--- config.mk ---
export PLATFORM = ihp-sg13g2
export DESIGN_NAME = branch_resolve_unit_flat
export DESIGN_NICKNAME = d
export VERILOG_FILES = /design/src/rtl/branch_resolve_unit_if.sv /design/src/rtl/branch_resolve_unit.sv /design/src/flat_wrapper.sv
export SDC_FILE = /design/constraint.sdc
export NUM_CORES = 1
export LEC_CHECK = 0
export ABC_AREA = 1
export BUFFER_PORTS_ARGS = -buffer_cell sg13g2_buf_2
export CAP_MARGIN = 30
export CELL_PAD_IN_SITES_DETAIL_PLACEMENT = 1
export CELL_PAD_IN_SITES_GLOBAL_PLACEMENT = 1
export CORE_ASPECT_RATIO = 1.4
export CORE_MARGIN = 30
export CORE_UTILIZATION = 31
export DETAILED_ROUTE_END_ITERATION = 6
export PLACE_DENSITY = 0.62
export SLEW_MARGIN = 0
export SYNTH_ARGS = -nofsm -noshare
export SYNTH_HDL_FRONTEND = slang
export SYNTH_SLANG_ARGS = --single-unit
--- constraint.sdc ---
create_clock -name clk -period 2.2 [get_ports clk]
set_clock_uncertainty 0.15 [all_clocks]
set_input_delay 0 -clock clk [delete_from_list [all_inputs] [get_ports clk]]
set_output_delay 0 -clock clk [all_outputs]
set_load 0.05 [all_outputs]
--- src/rtl/branch_resolve_unit_if.sv ---
// Bus bundle between the fetch/resolve pipeline stages and the
// branch_resolve_unit: fetch-side BTB lookup, resolve-side outcome,
// BTB write port and redirect outputs.
interface branch_resolve_unit_if;
  logic        fetch_valid;
  logic [15:0] fetch_pc;
  logic        btb_hit;
  logic [15:0] btb_predicted_pc;
  logic        q_full;
  logic        resolve_valid;
  logic        resolve_is_br;
  logic        resolve_taken;
  logic [15:0] resolve_target;
  logic [15:0] btb_write_pc;
  logic [15:0] btb_write_data;
  logic        btb_taken;
  logic        redirect;
  logic [15:0] redirect_pc;
  logic        underflow;

  // Pipeline side: drives fetch/resolve info, observes the unit's results.
  modport master (
    output fetch_valid, fetch_pc, btb_hit, btb_predicted_pc,
    output resolve_valid, resolve_is_br, resolve_taken, resolve_target,
    input  q_full, btb_write_pc, btb_write_data, btb_taken,
    input  redirect, redirect_pc, underflow
  );

  // Unit side.
  modport slave (
    input  fetch_valid, fetch_pc, btb_hit, btb_predicted_pc,
    input  resolve_valid, resolve_is_br, resolve_taken, resolve_target,
    output q_full, btb_write_pc, btb_write_data, btb_taken,
    output redirect, redirect_pc, underflow
  );
endinterface

--- src/rtl/branch_resolve_unit.sv ---
// branch_resolve_unit: in-order queue of BTB lookups made at fetch, checked
// against the real branch outcome at resolve. Produces a registered BTB
// write pulse and a registered redirect pulse; a mispredict flushes the queue.
// Optional build macro BRU_PERF_CNT_EN adds saturating branch and
// mispredict counters (br_count, mispredict_count).
module branch_resolve_unit #(
  parameter int DEPTH = 4,
  parameter int PTR_W = 2
) (
  input  logic                  clk,
  input  logic                  reset,
  branch_resolve_unit_if.slave  bus
`ifdef BRU_PERF_CNT_EN
  ,
  output logic [15:0]           br_count,
  output logic [15:0]           mispredict_count
`endif
);

  localparam logic [PTR_W:0]   FULL_C    = (PTR_W + 1)'(DEPTH);
  localparam logic [PTR_W:0]   CNT_ONE   = (PTR_W + 1)'(1);
  localparam logic [PTR_W:0]   CNT_ZERO  = (PTR_W + 1)'(0);
  localparam logic [PTR_W-1:0] PTR_ONE   = PTR_W'(1);
  localparam logic [PTR_W-1:0] PTR_ZERO  = PTR_W'(0);

  // Prediction storage, indexed by pointer
  logic [15:0]      pc_mem_q   [DEPTH];
  logic [15:0]      pred_mem_q [DEPTH];
  logic [DEPTH-1:0] hit_mem_q;

  logic [PTR_W-1:0] wr_ptr_q, wr_ptr_d, rd_ptr_q, rd_ptr_d;
  logic [PTR_W:0]   count_q, count_d;
  logic             q_full_q, q_full_d;
  logic             underflow_q, underflow_d;
  logic             redirect_q, btb_taken_q;
  logic [15:0]      redirect_pc_q, btb_write_pc_q, btb_write_data_q;

  logic             push_s, pop_s, mispredict_s, write_s, taken_br_s;
  logic [15:0]      head_pc_s, head_pred_s, pc_plus2_s, pred_next_s, act_next_s;
  logic             head_hit_s;

  // Head entry decode and prediction check
  always_comb begin
    push_s       = bus.fetch_valid & ~q_full_q;
    pop_s        = bus.resolve_valid & (count_q != CNT_ZERO);
    head_pc_s    = pc_mem_q[rd_ptr_q];
    head_pred_s  = pred_mem_q[rd_ptr_q];
    head_hit_s   = hit_mem_q[rd_ptr_q];
    pc_plus2_s   = head_pc_s + 16'd2;
    taken_br_s   = bus.resolve_is_br & bus.resolve_taken;
    pred_next_s  = head_hit_s ? head_pred_s : pc_plus2_s;
    act_next_s   = taken_br_s ? bus.resolve_target : pc_plus2_s;
    mispredict_s = pop_s & (pred_next_s != act_next_s);
    write_s      = pop_s & taken_br_s &
                   (~head_hit_s | (head_pred_s != bus.resolve_target));
  end

  // Pointer/count next state; a mispredict squashes everything incl. same-cycle push
  always_comb begin
    wr_ptr_d    = wr_ptr_q;
    rd_ptr_d    = rd_ptr_q;
    count_d     = count_q;
    underflow_d = underflow_q | (bus.resolve_valid & (count_q == CNT_ZERO));
    if (mispredict_s) begin
      rd_ptr_d = wr_ptr_q;
      count_d  = CNT_ZERO;
    end else begin
      if (push_s) begin
        wr_ptr_d = wr_ptr_q + PTR_ONE;
      end else begin
        wr_ptr_d = wr_ptr_q;
      end
      if (pop_s) begin
        rd_ptr_d = rd_ptr_q + PTR_ONE;
      end else begin
        rd_ptr_d = rd_ptr_q;
      end
      case ({push_s, pop_s})
        2'b10:   count_d = count_q + CNT_ONE;
        2'b01:   count_d = count_q - CNT_ONE;
        default: count_d = count_q;
      endcase
    end
    q_full_d = (count_d == FULL_C);
  end

  // Queue storage write on accepted push
  always_ff @(posedge clk) begin
    if (reset) begin
      for (int i = 0; i < DEPTH; i++) begin
        pc_mem_q[i]   <= 16'h0000;
        pred_mem_q[i] <= 16'h0000;
      end
      hit_mem_q <= '0;
    end else if (push_s) begin
      pc_mem_q[wr_ptr_q]   <= bus.fetch_pc;
      pred_mem_q[wr_ptr_q] <= bus.btb_predicted_pc;
      hit_mem_q[wr_ptr_q]  <= bus.btb_hit;
    end
  end

  // Queue control and registered result outputs
  always_ff @(posedge clk) begin
    if (reset) begin
      wr_ptr_q         <= PTR_ZERO;
      rd_ptr_q         <= PTR_ZERO;
      count_q          <= CNT_ZERO;
      q_full_q         <= 1'b0;
      underflow_q      <= 1'b0;
      redirect_q       <= 1'b0;
      redirect_pc_q    <= 16'h0000;
      btb_taken_q      <= 1'b0;
      btb_write_pc_q   <= 16'h0000;
      btb_write_data_q <= 16'h0000;
    end else begin
      wr_ptr_q    <= wr_ptr_d;
      rd_ptr_q    <= rd_ptr_d;
      count_q     <= count_d;
      q_full_q    <= q_full_d;
      underflow_q <= underflow_d;
      redirect_q  <= mispredict_s;
      btb_taken_q <= write_s;
      if (mispredict_s) begin
        redirect_pc_q <= act_next_s;
      end
      if (write_s) begin
        btb_write_pc_q   <= head_pc_s;
        btb_write_data_q <= bus.resolve_target;
      end
    end
  end

  assign bus.q_full         = q_full_q;
  assign bus.underflow      = underflow_q;
  assign bus.redirect       = redirect_q;
  assign bus.redirect_pc    = redirect_pc_q;
  assign bus.btb_taken      = btb_taken_q;
  assign bus.btb_write_pc   = btb_write_pc_q;
  assign bus.btb_write_data = btb_write_data_q;

`ifdef BRU_PERF_CNT_EN
  logic [15:0] br_count_q, br_count_d, mp_count_q, mp_count_d;

  // Saturating performance counters
  always_comb begin
    br_count_d = br_count_q;
    mp_count_d = mp_count_q;
    if (pop_s & bus.resolve_is_br & (br_count_q != 16'hFFFF)) begin
      br_count_d = br_count_q + 16'd1;
    end else begin
      br_count_d = br_count_q;
    end
    if (mispredict_s & (mp_count_q != 16'hFFFF)) begin
      mp_count_d = mp_count_q + 16'd1;
    end else begin
      mp_count_d = mp_count_q;
    end
  end

  // Counter registers
  always_ff @(posedge clk) begin
    if (reset) begin
      br_count_q <= 16'h0000;
      mp_count_q <= 16'h0000;
    end else begin
      br_count_q <= br_count_d;
      mp_count_q <= mp_count_d;
    end
  end

  assign br_count         = br_count_q;
  assign mispredict_count = mp_count_q;
`endif

endmodule
--- src/flat_wrapper.sv ---
// flat-port wrapper written by rule: the top's interface ports become plain ports
module branch_resolve_unit_flat 
#(
  parameter int DEPTH = 4,
  parameter int PTR_W = 2
)
  (clk, reset, bus_fetch_valid, bus_fetch_pc, bus_btb_hit, bus_btb_predicted_pc, bus_resolve_valid, bus_resolve_is_br, bus_resolve_taken, bus_resolve_target, bus_q_full, bus_btb_write_pc, bus_btb_write_data, bus_btb_taken, bus_redirect, bus_redirect_pc, bus_underflow);
  branch_resolve_unit_if bus_i ();
  input  logic clk;
  input  logic reset;
  input wire logic [$bits(bus_i.fetch_valid)-1:0] bus_fetch_valid;
  input wire logic [$bits(bus_i.fetch_pc)-1:0] bus_fetch_pc;
  input wire logic [$bits(bus_i.btb_hit)-1:0] bus_btb_hit;
  input wire logic [$bits(bus_i.btb_predicted_pc)-1:0] bus_btb_predicted_pc;
  input wire logic [$bits(bus_i.resolve_valid)-1:0] bus_resolve_valid;
  input wire logic [$bits(bus_i.resolve_is_br)-1:0] bus_resolve_is_br;
  input wire logic [$bits(bus_i.resolve_taken)-1:0] bus_resolve_taken;
  input wire logic [$bits(bus_i.resolve_target)-1:0] bus_resolve_target;
  output wire logic [$bits(bus_i.q_full)-1:0] bus_q_full;
  output wire logic [$bits(bus_i.btb_write_pc)-1:0] bus_btb_write_pc;
  output wire logic [$bits(bus_i.btb_write_data)-1:0] bus_btb_write_data;
  output wire logic [$bits(bus_i.btb_taken)-1:0] bus_btb_taken;
  output wire logic [$bits(bus_i.redirect)-1:0] bus_redirect;
  output wire logic [$bits(bus_i.redirect_pc)-1:0] bus_redirect_pc;
  output wire logic [$bits(bus_i.underflow)-1:0] bus_underflow;
  assign bus_i.fetch_valid = bus_fetch_valid;
  assign bus_i.fetch_pc = bus_fetch_pc;
  assign bus_i.btb_hit = bus_btb_hit;
  assign bus_i.btb_predicted_pc = bus_btb_predicted_pc;
  assign bus_i.resolve_valid = bus_resolve_valid;
  assign bus_i.resolve_is_br = bus_resolve_is_br;
  assign bus_i.resolve_taken = bus_resolve_taken;
  assign bus_i.resolve_target = bus_resolve_target;
  assign bus_q_full = bus_i.q_full;
  assign bus_btb_write_pc = bus_i.btb_write_pc;
  assign bus_btb_write_data = bus_i.btb_write_data;
  assign bus_btb_taken = bus_i.btb_taken;
  assign bus_redirect = bus_i.redirect;
  assign bus_redirect_pc = bus_i.redirect_pc;
  assign bus_underflow = bus_i.underflow;
  branch_resolve_unit #(.DEPTH(DEPTH), .PTR_W(PTR_W)) u_core (.clk(clk), .reset(reset), .bus(bus_i));
endmodule
# [Word-level counts from Yosys, hierarchy flattened]
# Memory sizes are Yosys's and may differ from the RTL's. A register that Yosys moved wholly into a read port is not among the register bits.
# Index checks and enable logic that the tools add are counted.
[totals] reg_bits=63 latchBits=0 mem_bits_rw=128 mem_bits_ro=0 input_bits=55 out_inout_bits=52 word_cells=71 n_memories=2
[memory_table] memory="u_core.pc_mem_q" depth=4 width=16 read_ports=1 rd_clocked_by_memory_dff=1 write_ports=4 line="branch_resolve_unit.sv:27" rtl="logic [15:0] pc_mem_q [DEPTH];"
[memory_table] memory="u_core.pred_mem_q" depth=4 width=16 read_ports=1 rd_clocked_by_memory_dff=1 write_ports=4 line="branch_resolve_unit.sv:28" rtl="logic [15:0] pred_mem_q [DEPTH];"
[classes] addsub=5 n_mul=0 n_div=0 order_cmp=3 n_eq_ne=5 shift=0 mux=26 bitwise=12 reduce_logical=7
[op_table] operator="16-bit 2-to-1 mux" n=4
[op_table] operator="16-bit inequality test" n=2
[op_table] operator="16-bit OR reduction" n=2
[op_table] operator="16-bit by 2-bit adder with 16-bit output (second input constant)" n=1
[op_table] operator="2-bit 2-to-1 mux" n=8
[op_table] operator="1-bit 2-to-1 mux" n=9
[op_table] operator="1-bit AND" n=7
[op_table] operator="2-bit by 3-bit < comparator with 1-bit output (second input constant)" n=2
[op_table] operator="3-bit case mux with 2 select lines" n=1
[op_table] operator="2-bit by 1-bit adder with 2-bit output (second input constant)" n=2
[op_table] operator="4-bit bitwise mux" n=1
[op_table] operator="3-bit by 1-bit adder with 3-bit output (second input constant)" n=1
[op_table] operator="3-bit == test (second input constant)" n=1
[op_table] operator="3-bit logical NOT" n=1
[op_table] operator="3-bit 2-to-1 mux" n=1
[op_table] operator="1-bit inverter" n=3
[op_table] operator="3-bit nonzero test" n=1
[op_table] operator="3-bit by 1-bit subtractor with 3-bit output (second input constant)" n=1
[op_table] operator="1-bit binary-select mux with 2-bit select" n=1
[op_table] operator="1-bit demux with 2-bit select" n=1
[op_table] operator="2-bit by 1-bit == test with 1-bit output (second input constant)" n=1
[op_table] operator="2-bit == test (second input constant)" n=1
[op_table] operator="2-bit by 1-bit greater-or-equal comparator with 1-bit output (second input constant)" n=1
[op_table] operator="1-bit bitwise OR" n=2
[op_table] operator="3 further kinds" n=3

# [Depth between registers and ports, before layout]
# Gate-level depths: netlist of run 1.
[logic_depth] ltp_word=8 depth_mapped=30 depth_no_buf=26

# [Least setup slack after synthesis of run 1]
# Ideal clock, no wire load.
[synth_timing] kind="reg-to-reg" start="register (tool-made name)" end="register u_core.btb_write_pc_q[0], in the netlist u_core.bus.btb_write_pc[0]" setup_ns=0.125 arrival_time_ns=2.119 required_time_ns=1.925 setup_slack_ns=-0.194 stages_incl_launch_ff=21 path_buffers=10 period_less_slack_ns=2.394 cell_sequence="dfrbpq_1 > buf_16 > buf_16 > buf_2 > buf_4 > buf_2 > buf_2 > buf_2 > buf_2 > o21ai_1 > a22oi_1 > xnor2_1 > nand4_1 > nor4_1 > nand3_1 > nand2_1 > buf_4 > inv_2 > buf_2 > o21ai_1 > a21oi_1"
[synth_rtl] element="to (signal assigned)" line="branch_resolve_unit.sv:127" rtl="btb_write_pc_q <= head_pc_s;"
[synth_rtl] element="to (decl)" line="branch_resolve_unit.sv:36" rtl="logic [15:0] redirect_pc_q, btb_write_pc_q, btb_write_data_q;"

==> results by group, run 1 <==
Cells and area
  – Final instance area: about 0.027 sq mm
  – Commonest non-fill, non-tap cells in the layout: 292 x nand2_1, 248 x buf_1, 212 x o21ai_1
  – ANT cells: 0
  – Area grow syn2layout: 41.6%
  – Most common cell after layout, fill and taps aside: nand2_1
  – Final #Nets: around 2,000
  – Fraction of layout cells with a size suffix above 1: 16.4%
  – Fill cells: ~4,400

STA
  – FMAX: around 0.37 GHz
  – Post-route clock period utilization: 124%
  – Pins over their fanout limit: 1
  – Rel. slew slack: between 80 and 90%
  – Final Hold Fails: 0
  – Setup ws final: -0.523 ns
  – Setup-failing EPs final: 59
  – Slew Viols, Final: 0
  – Unrepaired setup endpoints after global routing: true
  – Fin crit period: ~2.7 ns
  – Least-Margin Pin Slew: ~0.43 ns
  – Sum Neg Setup Slack: -15.27 ns

Floorplan
  – Die H: 352 microns
  – FP Rows: a little under 80
  – Initial Util: between 30% and 40%
  – DIE WIDTH: roughly 270 microns
  – Core ar.: 0.0606 sq mm
  – Total I/O pin count: between 100 and 150
  – Tap Cells: 0
  – Die ar.: 0.0946 sq mm

Routing
  – Antenna-violating nets left: 0
  – Initial DRT Pass Iterations: 4
  – Final wirelength: ~53 mm
  – DR iter-0 viols: ~400
  – DRC viols: 0
  – Average wire per standard cell: 27.2 microns
  – Vias per inst: roughly 5.3
  – Total number of vias: 10,400

Status
  – Failing checks: max-fanout violations, negative setup slack
  – Status: finished, violations left

Synth
  – Mapped Area: around 0.019 sq mm
  – Seq/Total Area, Yosys: about 50%
  – Synthesized instance count: 1,304
  – Synth area leader: dfrbpq_1
  – Area contributors post-synth: dfrbpq_1 50%, nand2_1 12%, o21ai_1 10%, nand3_1 7.0%, a21oi_1 4.3%
  – Area share of the largest cell type after synthesis: between 50% and 60%
  – Seq cells post-synth: between 150 and 200
  – Netlist cell types: 33
  – Syn avg cell area: 14.5 sq um
  – Ys flop type: dfrbpq_1
  – Yosys warns: 1

Worst setup path
  – CP startpoint kind: flip-flop
  – CP endpoint kind: flip-flop
  – Worst Path Max Fanout: 8
  – Data arrival, critical path: roughly 2.8 ns
  – Worst path required time: 2.23 ns
  – Crit Path Class: flip-flop to flip-flop

Clock tree
  – CTS Sinks: 193
  – H-tree Lvls: 5
  – Clock-pin slew on the worst setup and hold paths: approximately 0.020 ns
  – Skew-Pair Late Insertion Delay: around 0.30 ns
  – Clock root cell: buf_16
  – Num CTS Buffers: 49
  – TritonCTS clock tree: done
  – CTS max path bufs: 3

Placement
  – GP Congestion: between 0.5 and 0.6
  – Placed cell areas: 0.0229 sq mm
  – Final HPWL DP: approximately 43 mm
  – # port buffers: 106

Pwr
  – Pleak: around 2100 nW
  – Worst VDD drop: roughly 8.0 mV
  – Power density cells: between 500 and 600 mW/mm^2

Flow run
  – Total of max-cap violations: 0

Global routing
  – Global-route usage over all layers: roughly 7.5%
  – Initial antenna violation count: 0
  – Vias in the first global route: 11,100
  – First-pass GRT wire length: 80.0 mm
  – Grt total ovfl: 0
  – Largest net degree at the start of global routing: 17

Min path
  – Worst hold path class: primary input to flip-flop
-- sequential cells by signal, summed over array words and instances (netlist names), named ones only --
name	count
u_core.pc_mem_q	64
u_core.wr_ptr_q	2
u_core.pred_mem_q	64
u_core.bus.q_full	1
u_core.bus.underflow	1
u_core.count_q	3
u_core.bus.redirect	1
u_core.bus.redirect_pc	16
u_core.rd_ptr_q	2
u_core.bus.btb_taken	1
u_core.bus.btb_write_pc	16
u_core.hit_mem_q	4
u_core.bus.btb_write_data	16
-- area by class of cell --
type,count,area (sq um),area share [%]
clock buffer,50,2230,8.34
tie,193,1400,5.24
timing repair buffer,486,4940,18.5
sequential,193,9460,35.4
inverter,122,728,2.72
multi-input combinational,901,7980,29.8
clock inverter,1,5.44,0.0204
-- kinds of logic (layout without fill, tap and decap cells) --
logic type	Yosys count	count (layout)	synth area share (%)
compound gates	308	308	14.9
buf+inv	209	659	8.65
xor+xnor	24	24	1.84
other cells	1	193	0.0384
flops	193	193	50.1
mux	1	1	0.0961
simple gates	568	568	24.4
-- timing repair --
action / 4_1_cts / 5_1_grt
endpoints found under the setup margin: 60 / 60
resized for setup: 46 / 36
setup buffers: 22 / 14
endpoints found under the hold margin: 168 / 0
hold buffers: 55 / 0
pin swaps: 25 / 28
-- worst paths after layout --
kind,start,to,slack (ns),cells after the start
max,flip-flop,u_core.bus.redirect_pc[11],-0.52,24
min,bus_btb_predicted_pc[8],u_core.pred_mem_q[0][8],0.12,4
max reg2reg,flip-flop,u_core.bus.redirect_pc[11],-0.52,24
min reg2reg,u_core.bus.btb_write_data[10],u_core.bus.btb_write_data[10],0.13,2
-- stage by stage --
step / power [mW] / cells / hold WS [ns] / utilization [%] / setup slack (ns)
2_1_floorplan: 7.72 / 1496 / -0.0506 / - / -0.139
3_3_place_gp: 9.13 / 1806 / 0.0354 / 37.8 / -0.491
3_5_place_dp: 9.20 / 1807 / 0.0426 / 37.8 / -0.645
4_1_cts: 14.0 / 1933 / 0.0650 / 43.6 / -0.538
5_1_grt: 14.7 / 1946 / 0.0857 / 44.1 / -0.733
6_report: 14.1 / 1946 / 0.119 / 44.1 / -0.523
-- report_power, final --
part | switching, mW | internal (mW) | total (mW)
Combinational | 2.49 | 1.68 | 4.17
Sequential | 0.121 | 5.24 | 5.36
Clock | 1.29 | 3.23 | 4.52
Total | 3.90 | 10.2 | 14.1
-- critical path, cell delays in order, from the launching register on --
cell      delay (ns)
dfrbpq_2        0.20
buf_16          0.09
inv_16          0.03
nand2_2         0.06
nand3_1         0.06
nand2_2         0.07
nor2_2          0.08
nand4_1         0.16
buf_4           0.12
nor3_2          0.11
nand4_1         0.19
nor3_2          0.22
nand3_1         0.20
buf_1           0.12
nand3_1         0.05
nand2_1         0.07
nand2_1         0.05
nand2_2         0.07
nand3_1         0.06
nor2b_2         0.05
nor3_2          0.10
buf_2           0.13
buf_8           0.10
nand2_2         0.04
nand2_1         0.03
-- synth_stat cells, types with 10 or more instances --
cell type and count:
nor2b_1 10, nand3_1 146, inv_1 117, buf_4 11, buf_2 13, dfrbpq_1 193, nand2_1 319, nand2_2 23
buf_1 57, a21oi_1 90, nand2b_1 16, xnor2_1 19, o21ai_1 212, nor2_1 34
-- metal layers --
metal	share of wire, %	routed length, microns	vias to the layer above	track usage, %
Metal1	-	-	5519	-
Metal2	56	29700	4716	19.3
Metal3	42	22100	133	11.3
Metal4	2.0	1070	0	0.105
Metal5	0	0	-	0
Note: power is estimated with default switching activity, not from simulation.
==> run 2: changes to the inputs <==
- PLACE_DENSITY: 0.62 -> 0.71
==> run 2 against run 1 <==
Compared with the run above:
- the flow still finishes with violations (max-fanout violations, negative setup slack)
- worst setup slack lost 0.072 ns
- non-clock buffer count decreased by 11
- flip-flop and latch count is the same
- fmax fell by 2.6%
- largest cell class unchanged
- total power is essentially flat
==> results by group, run 2 (synthesis gave the netlist of run 1 again) <==
Status
  – Status: finished, violations left
  – Failing checks: max-fanout violations, negative setup slack

Global routing
  – First-pass GRT wire length: 80.1 mm (about the same)
  – Global-route usage over all layers: 7.41% (-0.055 points)
  – Vias in the first global route: 11,100 (-0.072%)
  – Largest net degree at the start of global routing: 17 (unchanged)
  – Grt total ovfl: 0 (unchanged)
  – Initial antenna violation count: 0 (unchanged)

STA
  – Setup ws final: -0.595 ns (-0.0722 ns)
  – Least-Margin Pin Slew: 0.429 ns (-0.00610 ns)
  – Final Hold Fails: 0 (unchanged)
  – Rel. slew slack: 82.9% (+0.24 points)
  – Final hold slack: 0.112 ns (-0.00712 ns)
  – Post-route clock period utilization: 127% (+3.3 points)
  – Setup-failing EPs final: 55 (-6.8%)
  – Fin crit period: 2.80 ns (+0.0722 ns)
  – Sum Neg Setup Slack: -15.62 ns (-0.345 ns)
  – Slew Viols, Final: 0 (unchanged)
  – FMAX: 0.358 GHz (-2.6%)
  – Pins over their fanout limit: 1 (unchanged)
  – Unrepaired setup endpoints after global routing: true

Routing
  – Total number of vias: 10,500 (+1.5%)
  – DRC viols: 0 (unchanged)
  – Final wirelength: 52.6 mm (-0.76%)
  – Antenna-violating nets left: 0 (unchanged)
  – Initial DRT Pass Iterations: 5 (+1)
  – DR iter-0 viols: 523 (+28%)
  – Vias per inst: 5.44 (+2.1%)
  – Average wire per standard cell: 27.2 microns (-0.19%)

Cells and area
  – Final #Nets: 1,990 (-0.55%)
  – Fill cells: 4,337 (-0.39%)
  – Commonest non-fill, non-tap cells in the layout: 296 x nand2_1, 243 x buf_1, 212 x o21ai_1
  – Finished Layout Cells: 1,935 (-0.57%)
  – ANT cells: 0 (unchanged)
  – Biggest regs: u_core.pc_mem_q x64, u_core.pred_mem_q x64
  – Fraction of layout cells with a size suffix above 1: 15.9% (-0.58 points)
  – Most common cell after layout, fill and taps aside: nand2_1
  – Area grow syn2layout: 41.7% (about the same)
  – Final core utilization: 44.1% (about the same)

Pwr
  – Clock power frac: 32.1% (about the same)
  – Total power: 14.1 mW (about the same)
  – Register share of total power: 38.2% (about the same)
  – Sw Ratio: 27.3% (-0.39 points)
  – Gate power share: 29.7% (about the same)
  – Worst VDD drop: 18.1 mV (+120%)
  – Pleak: 2110 nW (+0.16%)
  – Power density cells: 525 mW/mm^2 (about the same)
  – Internal power: 10.2 mW (+0.60%)
  – Sw power: 3.84 mW (-1.4%)

Clock tree
  – TritonCTS clock tree: done
  – CTS Sinks: 193 (unchanged)
  – Num CTS Buffers: 49 (unchanged)
  – CTS max path bufs: 3 (unchanged)
  – Clock-pin slew on the worst setup and hold paths: 0.02 ns (about the same)
  – H-tree Lvls: 5 (unchanged)
  – Clock root cell: buf_16
  – Skew-Pair Late Insertion Delay: 0.31 ns (about the same)

Placement
  – # port buffers: 106 (unchanged)
  – GP Congestion: 0.517 (-0.15%)
  – Final HPWL DP: 42.0 mm (-1.6%)
  – Placed Cells: 1,806 (-0.055%)

Floorplan
  – Initial Util: 31.2% (unchanged)
  – Tap Cells: 0 (unchanged)
  – DIE WIDTH: 269 microns (unchanged)
  – Die H: 352 microns (unchanged)
  – FP Rows: 77 (unchanged)
  – Total I/O pin count: 107 (unchanged)
  – Core ar.: 0.0606 sq mm (unchanged)
  – Die ar.: 0.0946 sq mm (unchanged)

Worst setup path
  – Data arrival, critical path: 2.83 ns (+0.08 ns)
  – Crit Path Class: flip-flop to flip-flop
  – Worst Path Max Fanout: 8 (unchanged)
  – CP endpoint kind: flip-flop
  – CP startpoint kind: flip-flop
  – Worst path required time: 2.24 ns (about the same)

Flow run
  – Total of max-cap violations: 0 (unchanged)

Min path
  – Worst hold path class: primary input to flip-flop
[run 2: final cells by class]
type / instances / area (sq um) / share of cell area (%)
Clock inverter: 1 / 5.44 / 0.0203
Clock buffer: 50 / 2230 / 8.33
Inverter: 122 / 728 / 2.72
Tie cell: 193 / 1400 / 5.23
Multi-Input combinational cell: 901 / 7950 / 29.7
Sequential cell: 193 / 9460 / 35.3
Timing Repair Buffer: 475 / 4990 / 18.6
[run 2: worst paths after layout]
| kind | end | cells past startpoint | slack, ns | start |
|---|---|---|---|---|
| worst max-delay path | u_core.bus.redirect_pc[9] | 26 | -0.60 | flip-flop |
| worst min-delay path | u_core.pc_mem_q[0][12] | 4 | 0.11 | bus_fetch_pc[12] |
| worst max register to register | u_core.bus.redirect_pc[9] | 26 | -0.60 | flip-flop |
| worst min register to register | u_core.bus.redirect_pc[4] | 2 | 0.14 | u_core.bus.redirect_pc[4] |
[run 2: timing repair]
item	CTS	global route
endpoints found under the hold margin	170	1
setup buffers	22	3
hold buffers	53	1
endpoints found under the setup margin	60	59
pin swaps	24	12
resized for setup	63	19
[run 2: power by group through the flow]
stage	sequential (mW)	clock, mW	combinational (mW)
floorplan	5.56	0	2.16
global placement	5.39	0	3.60
detailed placement	5.40	0	3.68
CTS	5.37	4.57	4.08
global route	5.40	4.72	4.60
finish	5.37	4.51	4.18
[run 2: metrics by stage]
stage / area [sq um] / setup WS (ns)
2_1_floorplan: 20400 / -0.139
3_3_place_gp: 22900 / -0.599
3_5_place_dp: 22900 / -0.669
4_1_cts: 26600 / -0.522
5_1_grt: 26800 / -0.797
6_report: 26800 / -0.595
[run 2: worst max-delay path, stage by stage (launching register included)]
cell and delay (ns):
dfrbpq_2 0.20, buf_16 0.09, inv_16 0.03, buf_16 0.06
nand2_2 0.04, nand3_1 0.06, nand2_2 0.08, inv_4 0.03
nand4_1 0.15, buf_4 0.12, nor3_2 0.12, buf_2 0.12
nand3_1 0.11, nor2_1 0.08, nand2b_1 0.13, nand3_1 0.07
o21ai_1 0.09, xnor2_1 0.14, nand3_1 0.12, nor2b_1 0.08
nand3_1 0.10, buf_4 0.11, nand2_2 0.06, buf_8 0.10
buf_16 0.07, nand3_1 0.08, nand2_1 0.06
[run 2: per-layer routing]
| metal | wire length, microns | track usage [%] | vias to the layer above |
|---|---|---|---|
| Metal5 | 32 | 0 | - |
| Metal4 | 1430 | 0.101 | 4 |
| Metal3 | 21900 | 11.1 | 191 |
| Metal2 | 29200 | 19.3 | 4827 |
| Metal1 | - | - | 5506 |
==> run 3: changes to the inputs <==
- CORE_UTILIZATION: 31 -> 42
- PLACE_DENSITY: 0.71 -> 0.89
==> run 3 against run 2 <==
Compared with the run above:
- the flow still finishes with violations (max-fanout violations, negative setup slack)
- final area fell by 1.1%
- critical endpoint unchanged
- largest cell class unchanged
- critical path type unchanged
- count of clock-buffer cells in the layout stayed put
- via count is 23% higher
- first-iteration DRC count increased to 2.8 times the previous value
- total power fell by 2.8%
- die area decreased by 21%
- non-clock buffer count rose by 18
==> results by group, run 3 (synthesis gave the netlist of run 1 again) <==
Cells and area
  – Reg area: 0.00946 sq mm (about the same)
  – Biggest regs: u_core.pc_mem_q x64, u_core.pred_mem_q x64
  – Final core utilization: 59.4% (+15 points)
  – Finished Layout Cells: 1,953 (+0.93%)
  – Final instance area: 0.0265 sq mm (-1.1%)
  – Multi-input gate area: 0.00811 sq mm (+2.0%)
  – Final #Nets: 2,008 (+0.90%)
  – Fill cells: 3,094 (-29%)
  – Fraction of layout cells with a size suffix above 1: 18.3% (+2.5 points)
  – Area grow syn2layout: 40.1%
  – Commonest non-fill, non-tap cells in the layout: 268 x nand2_1, 249 x buf_1, 212 x o21ai_1
  – Most common cell after layout, fill and taps aside: nand2_1
  – ANT cells: 0 (unchanged)

Routing
  – Final wirelength: 72.8 mm (+39%)
  – DR iter-0 viols: 1,468 (+180%)
  – Antenna-violating nets left: 0 (unchanged)
  – DRC viols: 0 (unchanged)
  – Total number of vias: 13,000 (+23%)
  – Vias per inst: 6.64 (+22%)
  – Initial DRT Pass Iterations: 5 (unchanged)
  – Average wire per standard cell: 37.3 microns (+37%)

Worst setup path
  – Crit Path Class: flip-flop to flip-flop
  – CP cell instances: buf_8 -> inv_16 -> nand2_2 -> nand3_1 -> nand2_2 -> nor2_2 -> nand4_1 -> buf_4 -> nor3_2 -> nand4_1 -> buf_2 -> nor3_2 -> nand2_2 -> nand3_1 -> nand2_1 -> xnor2_1 -> nor2b_2 -> nand3_1 -> nand2_2 -> buf_8 -> nand3_1 -> nand2_1
  – Data arrival, critical path: 3.17 ns (+0.34 ns)
  – Worst path required time: 2.32 ns (+0.08 ns)
  – CP startpoint kind: flip-flop
  – CP endpoint kind: flip-flop
  – Worst Path Max Fanout: 8 (unchanged)
  – Crit-path slowest cell: nand4_1
  – Critical path's largest stage delay: 0.22 ns (+0.02 ns)

Status
  – Status: finished, violations left
  – Failing checks: max-fanout violations, negative setup slack

Clock tree
  – CTS max path bufs: 3 (unchanged)
  – TritonCTS clock tree: done
  – Skew-Pair Late Insertion Delay: 0.40 ns (+0.09 ns)
  – Num CTS Buffers: 49 (unchanged)
  – H-tree Lvls: 5 (unchanged)
  – Clock-pin slew on the worst setup and hold paths: 0.04 ns (+0.02 ns)
  – Clock root cell: buf_8
  – CTS Sinks: 193 (unchanged)

Pwr
  – Internal power: 9.18 mW (-10%)
  – Power density cells: 516 mW/mm^2 (-1.7%)
  – Clock power frac: 25.4% (-6.7 points)
  – Register share of total power: 39.3% (+1.1 points)
  – Worst VDD drop: 10.2 mV (-43%)
  – Sw power: 4.49 mW (+17%)
  – Sw Ratio: 32.8% (+5.5 points)
  – Gate power share: 35.3% (+5.6 points)
  – Pleak: 1070 nW (-49%)

Global routing
  – GRT Metal4 Usage: 1.67% (+1.6 points)
  – Grt total ovfl: 0 (unchanged)
  – Global-route usage over all layers: 11.4% (+4.0 points)
  – Largest net degree at the start of global routing: 17 (unchanged)
  – Metal2 Use GR: 31.7% (+12 points)
  – Vias in the first global route: 11,900 (+7.3%)
  – First-pass GRT wire length: 96.2 mm (+20%)
  – Most used routing layer: Metal2
  – Initial antenna violation count: 0 (unchanged)
  – Metal3 Track Usage GR: 14.4% (+3.3 points)

Placement
  – # port buffers: 106 (unchanged)
  – Placed Cells: 1,796 (-0.55%)
  – Placed cell areas: 0.0228 sq mm (-0.31%)
  – Final HPWL DP: 40.8 mm (-3.0%)
  – GP Congestion: 0.520 (+0.60%)

Floorplan
  – FP Rows: 66 (-14%)
  – Initial Util: 42.4% (+11 points)
  – Die H: 311 microns (-12%)
  – Die ar.: 0.0744 sq mm (-21%)
  – Core ar.: 0.0445 sq mm (-27%)
  – Tap Cells: 0 (unchanged)
  – DIE WIDTH: 239 microns (-11%)
  – Total I/O pin count: 107 (unchanged)

STA
  – FMAX: 0.328 GHz (-8.4%)
  – Fin crit period: 3.05 ns (+0.255 ns)
  – Final Hold Fails: 0 (unchanged)
  – Post-route clock period utilization: 139% (+12 points)
  – Final hold slack: 0.0231 ns (-0.0887 ns)
  – Unrepaired setup endpoints after global routing: true
  – Setup ws final: -0.850 ns (-0.255 ns)
  – Rel. slew slack: 73.4% (-9.5 points)
  – Slew Viols, Final: 0 (unchanged)
  – Pins over their fanout limit: 1 (unchanged)
  – Setup-failing EPs final: 59 (+7.3%)
  – Least-Margin Pin Slew: 0.668 ns (+0.239 ns)

Flow run
  – Total of max-cap violations: 0 (unchanged)

Min path
  – Worst hold path class: primary input to flip-flop
==> run 3: metal layers <==
metal / vias up / routed length (microns)
Metal5: - / 88
Metal4: 11 / 10400
Metal3: 1093 / 25700
Metal2: 6326 / 36700
Metal1: 5529 / -
==> run 3: cell type report <==
type,count,share of cell area (%)
sequential,193,35.7
multi-input combinational,901,30.6
timing repair buffer,493,19.8
clock buffer,50,5.71
tie,193,5.29
inverter,122,2.77
clock inverter,1,0.0206
==> run 3: stage by stage <==
step	setup slack, ns	total power [mW]	TNS, ns
after CTS	-0.462	12.8	-13.54
after global placement	-0.486	8.93	-21.65
after floorplan	-0.139	7.72	-2.68
after global routing	-0.989	14.1	-35.78
final	-0.850	13.7	-27.30
after detailed placement	-0.595	9.08	-26.31
==> run 3: power groups by stage <==
stage               logic (mW)  clock network [mW]  registers (mW)
floorplan                 2.16                   0            5.56
global placement          3.55                   0            5.38
detailed placement        3.69                   0            5.39
CTS                       4.10                3.33            5.35
global route              5.10                3.62            5.39
finish                    4.82                3.47            5.37
==> run 3: path summary, 6_finish.rpt <==
check | startpoint | to | slack, ns | cells after the start
min | bus_btb_predicted_pc[15] | u_core.pred_mem_q[0][15] | 0.02 | 4
min reg2reg | u_core.bus.btb_write_data[10] | u_core.bus.btb_write_data[10] | 0.15 | 2
max reg2reg | flip-flop | u_core.bus.redirect_pc[9] | -0.85 | 22
max | flip-flop | u_core.bus.redirect_pc[9] | -0.85 | 22
==> run 3: repair_timing <==
action                     in CTS  in global routing
hold endpoints to repair      176                  1
resized for setup              74                 72
pin swaps                      21                 36
gates cloned                    0                  0
hold buffers                   58                  1
setup buffers                  21                 30
setup endpoints to repair      60                 60
==> run 3: worst max-delay path, delay by kind of cell (launching register included) <==
kind	cells	cell delay, ns
XOR/XNOR	1	0.15
buffers and inverters	5	0.52
flip-flops	1	0.21
AND/OR/NAND/NOR	16	1.90
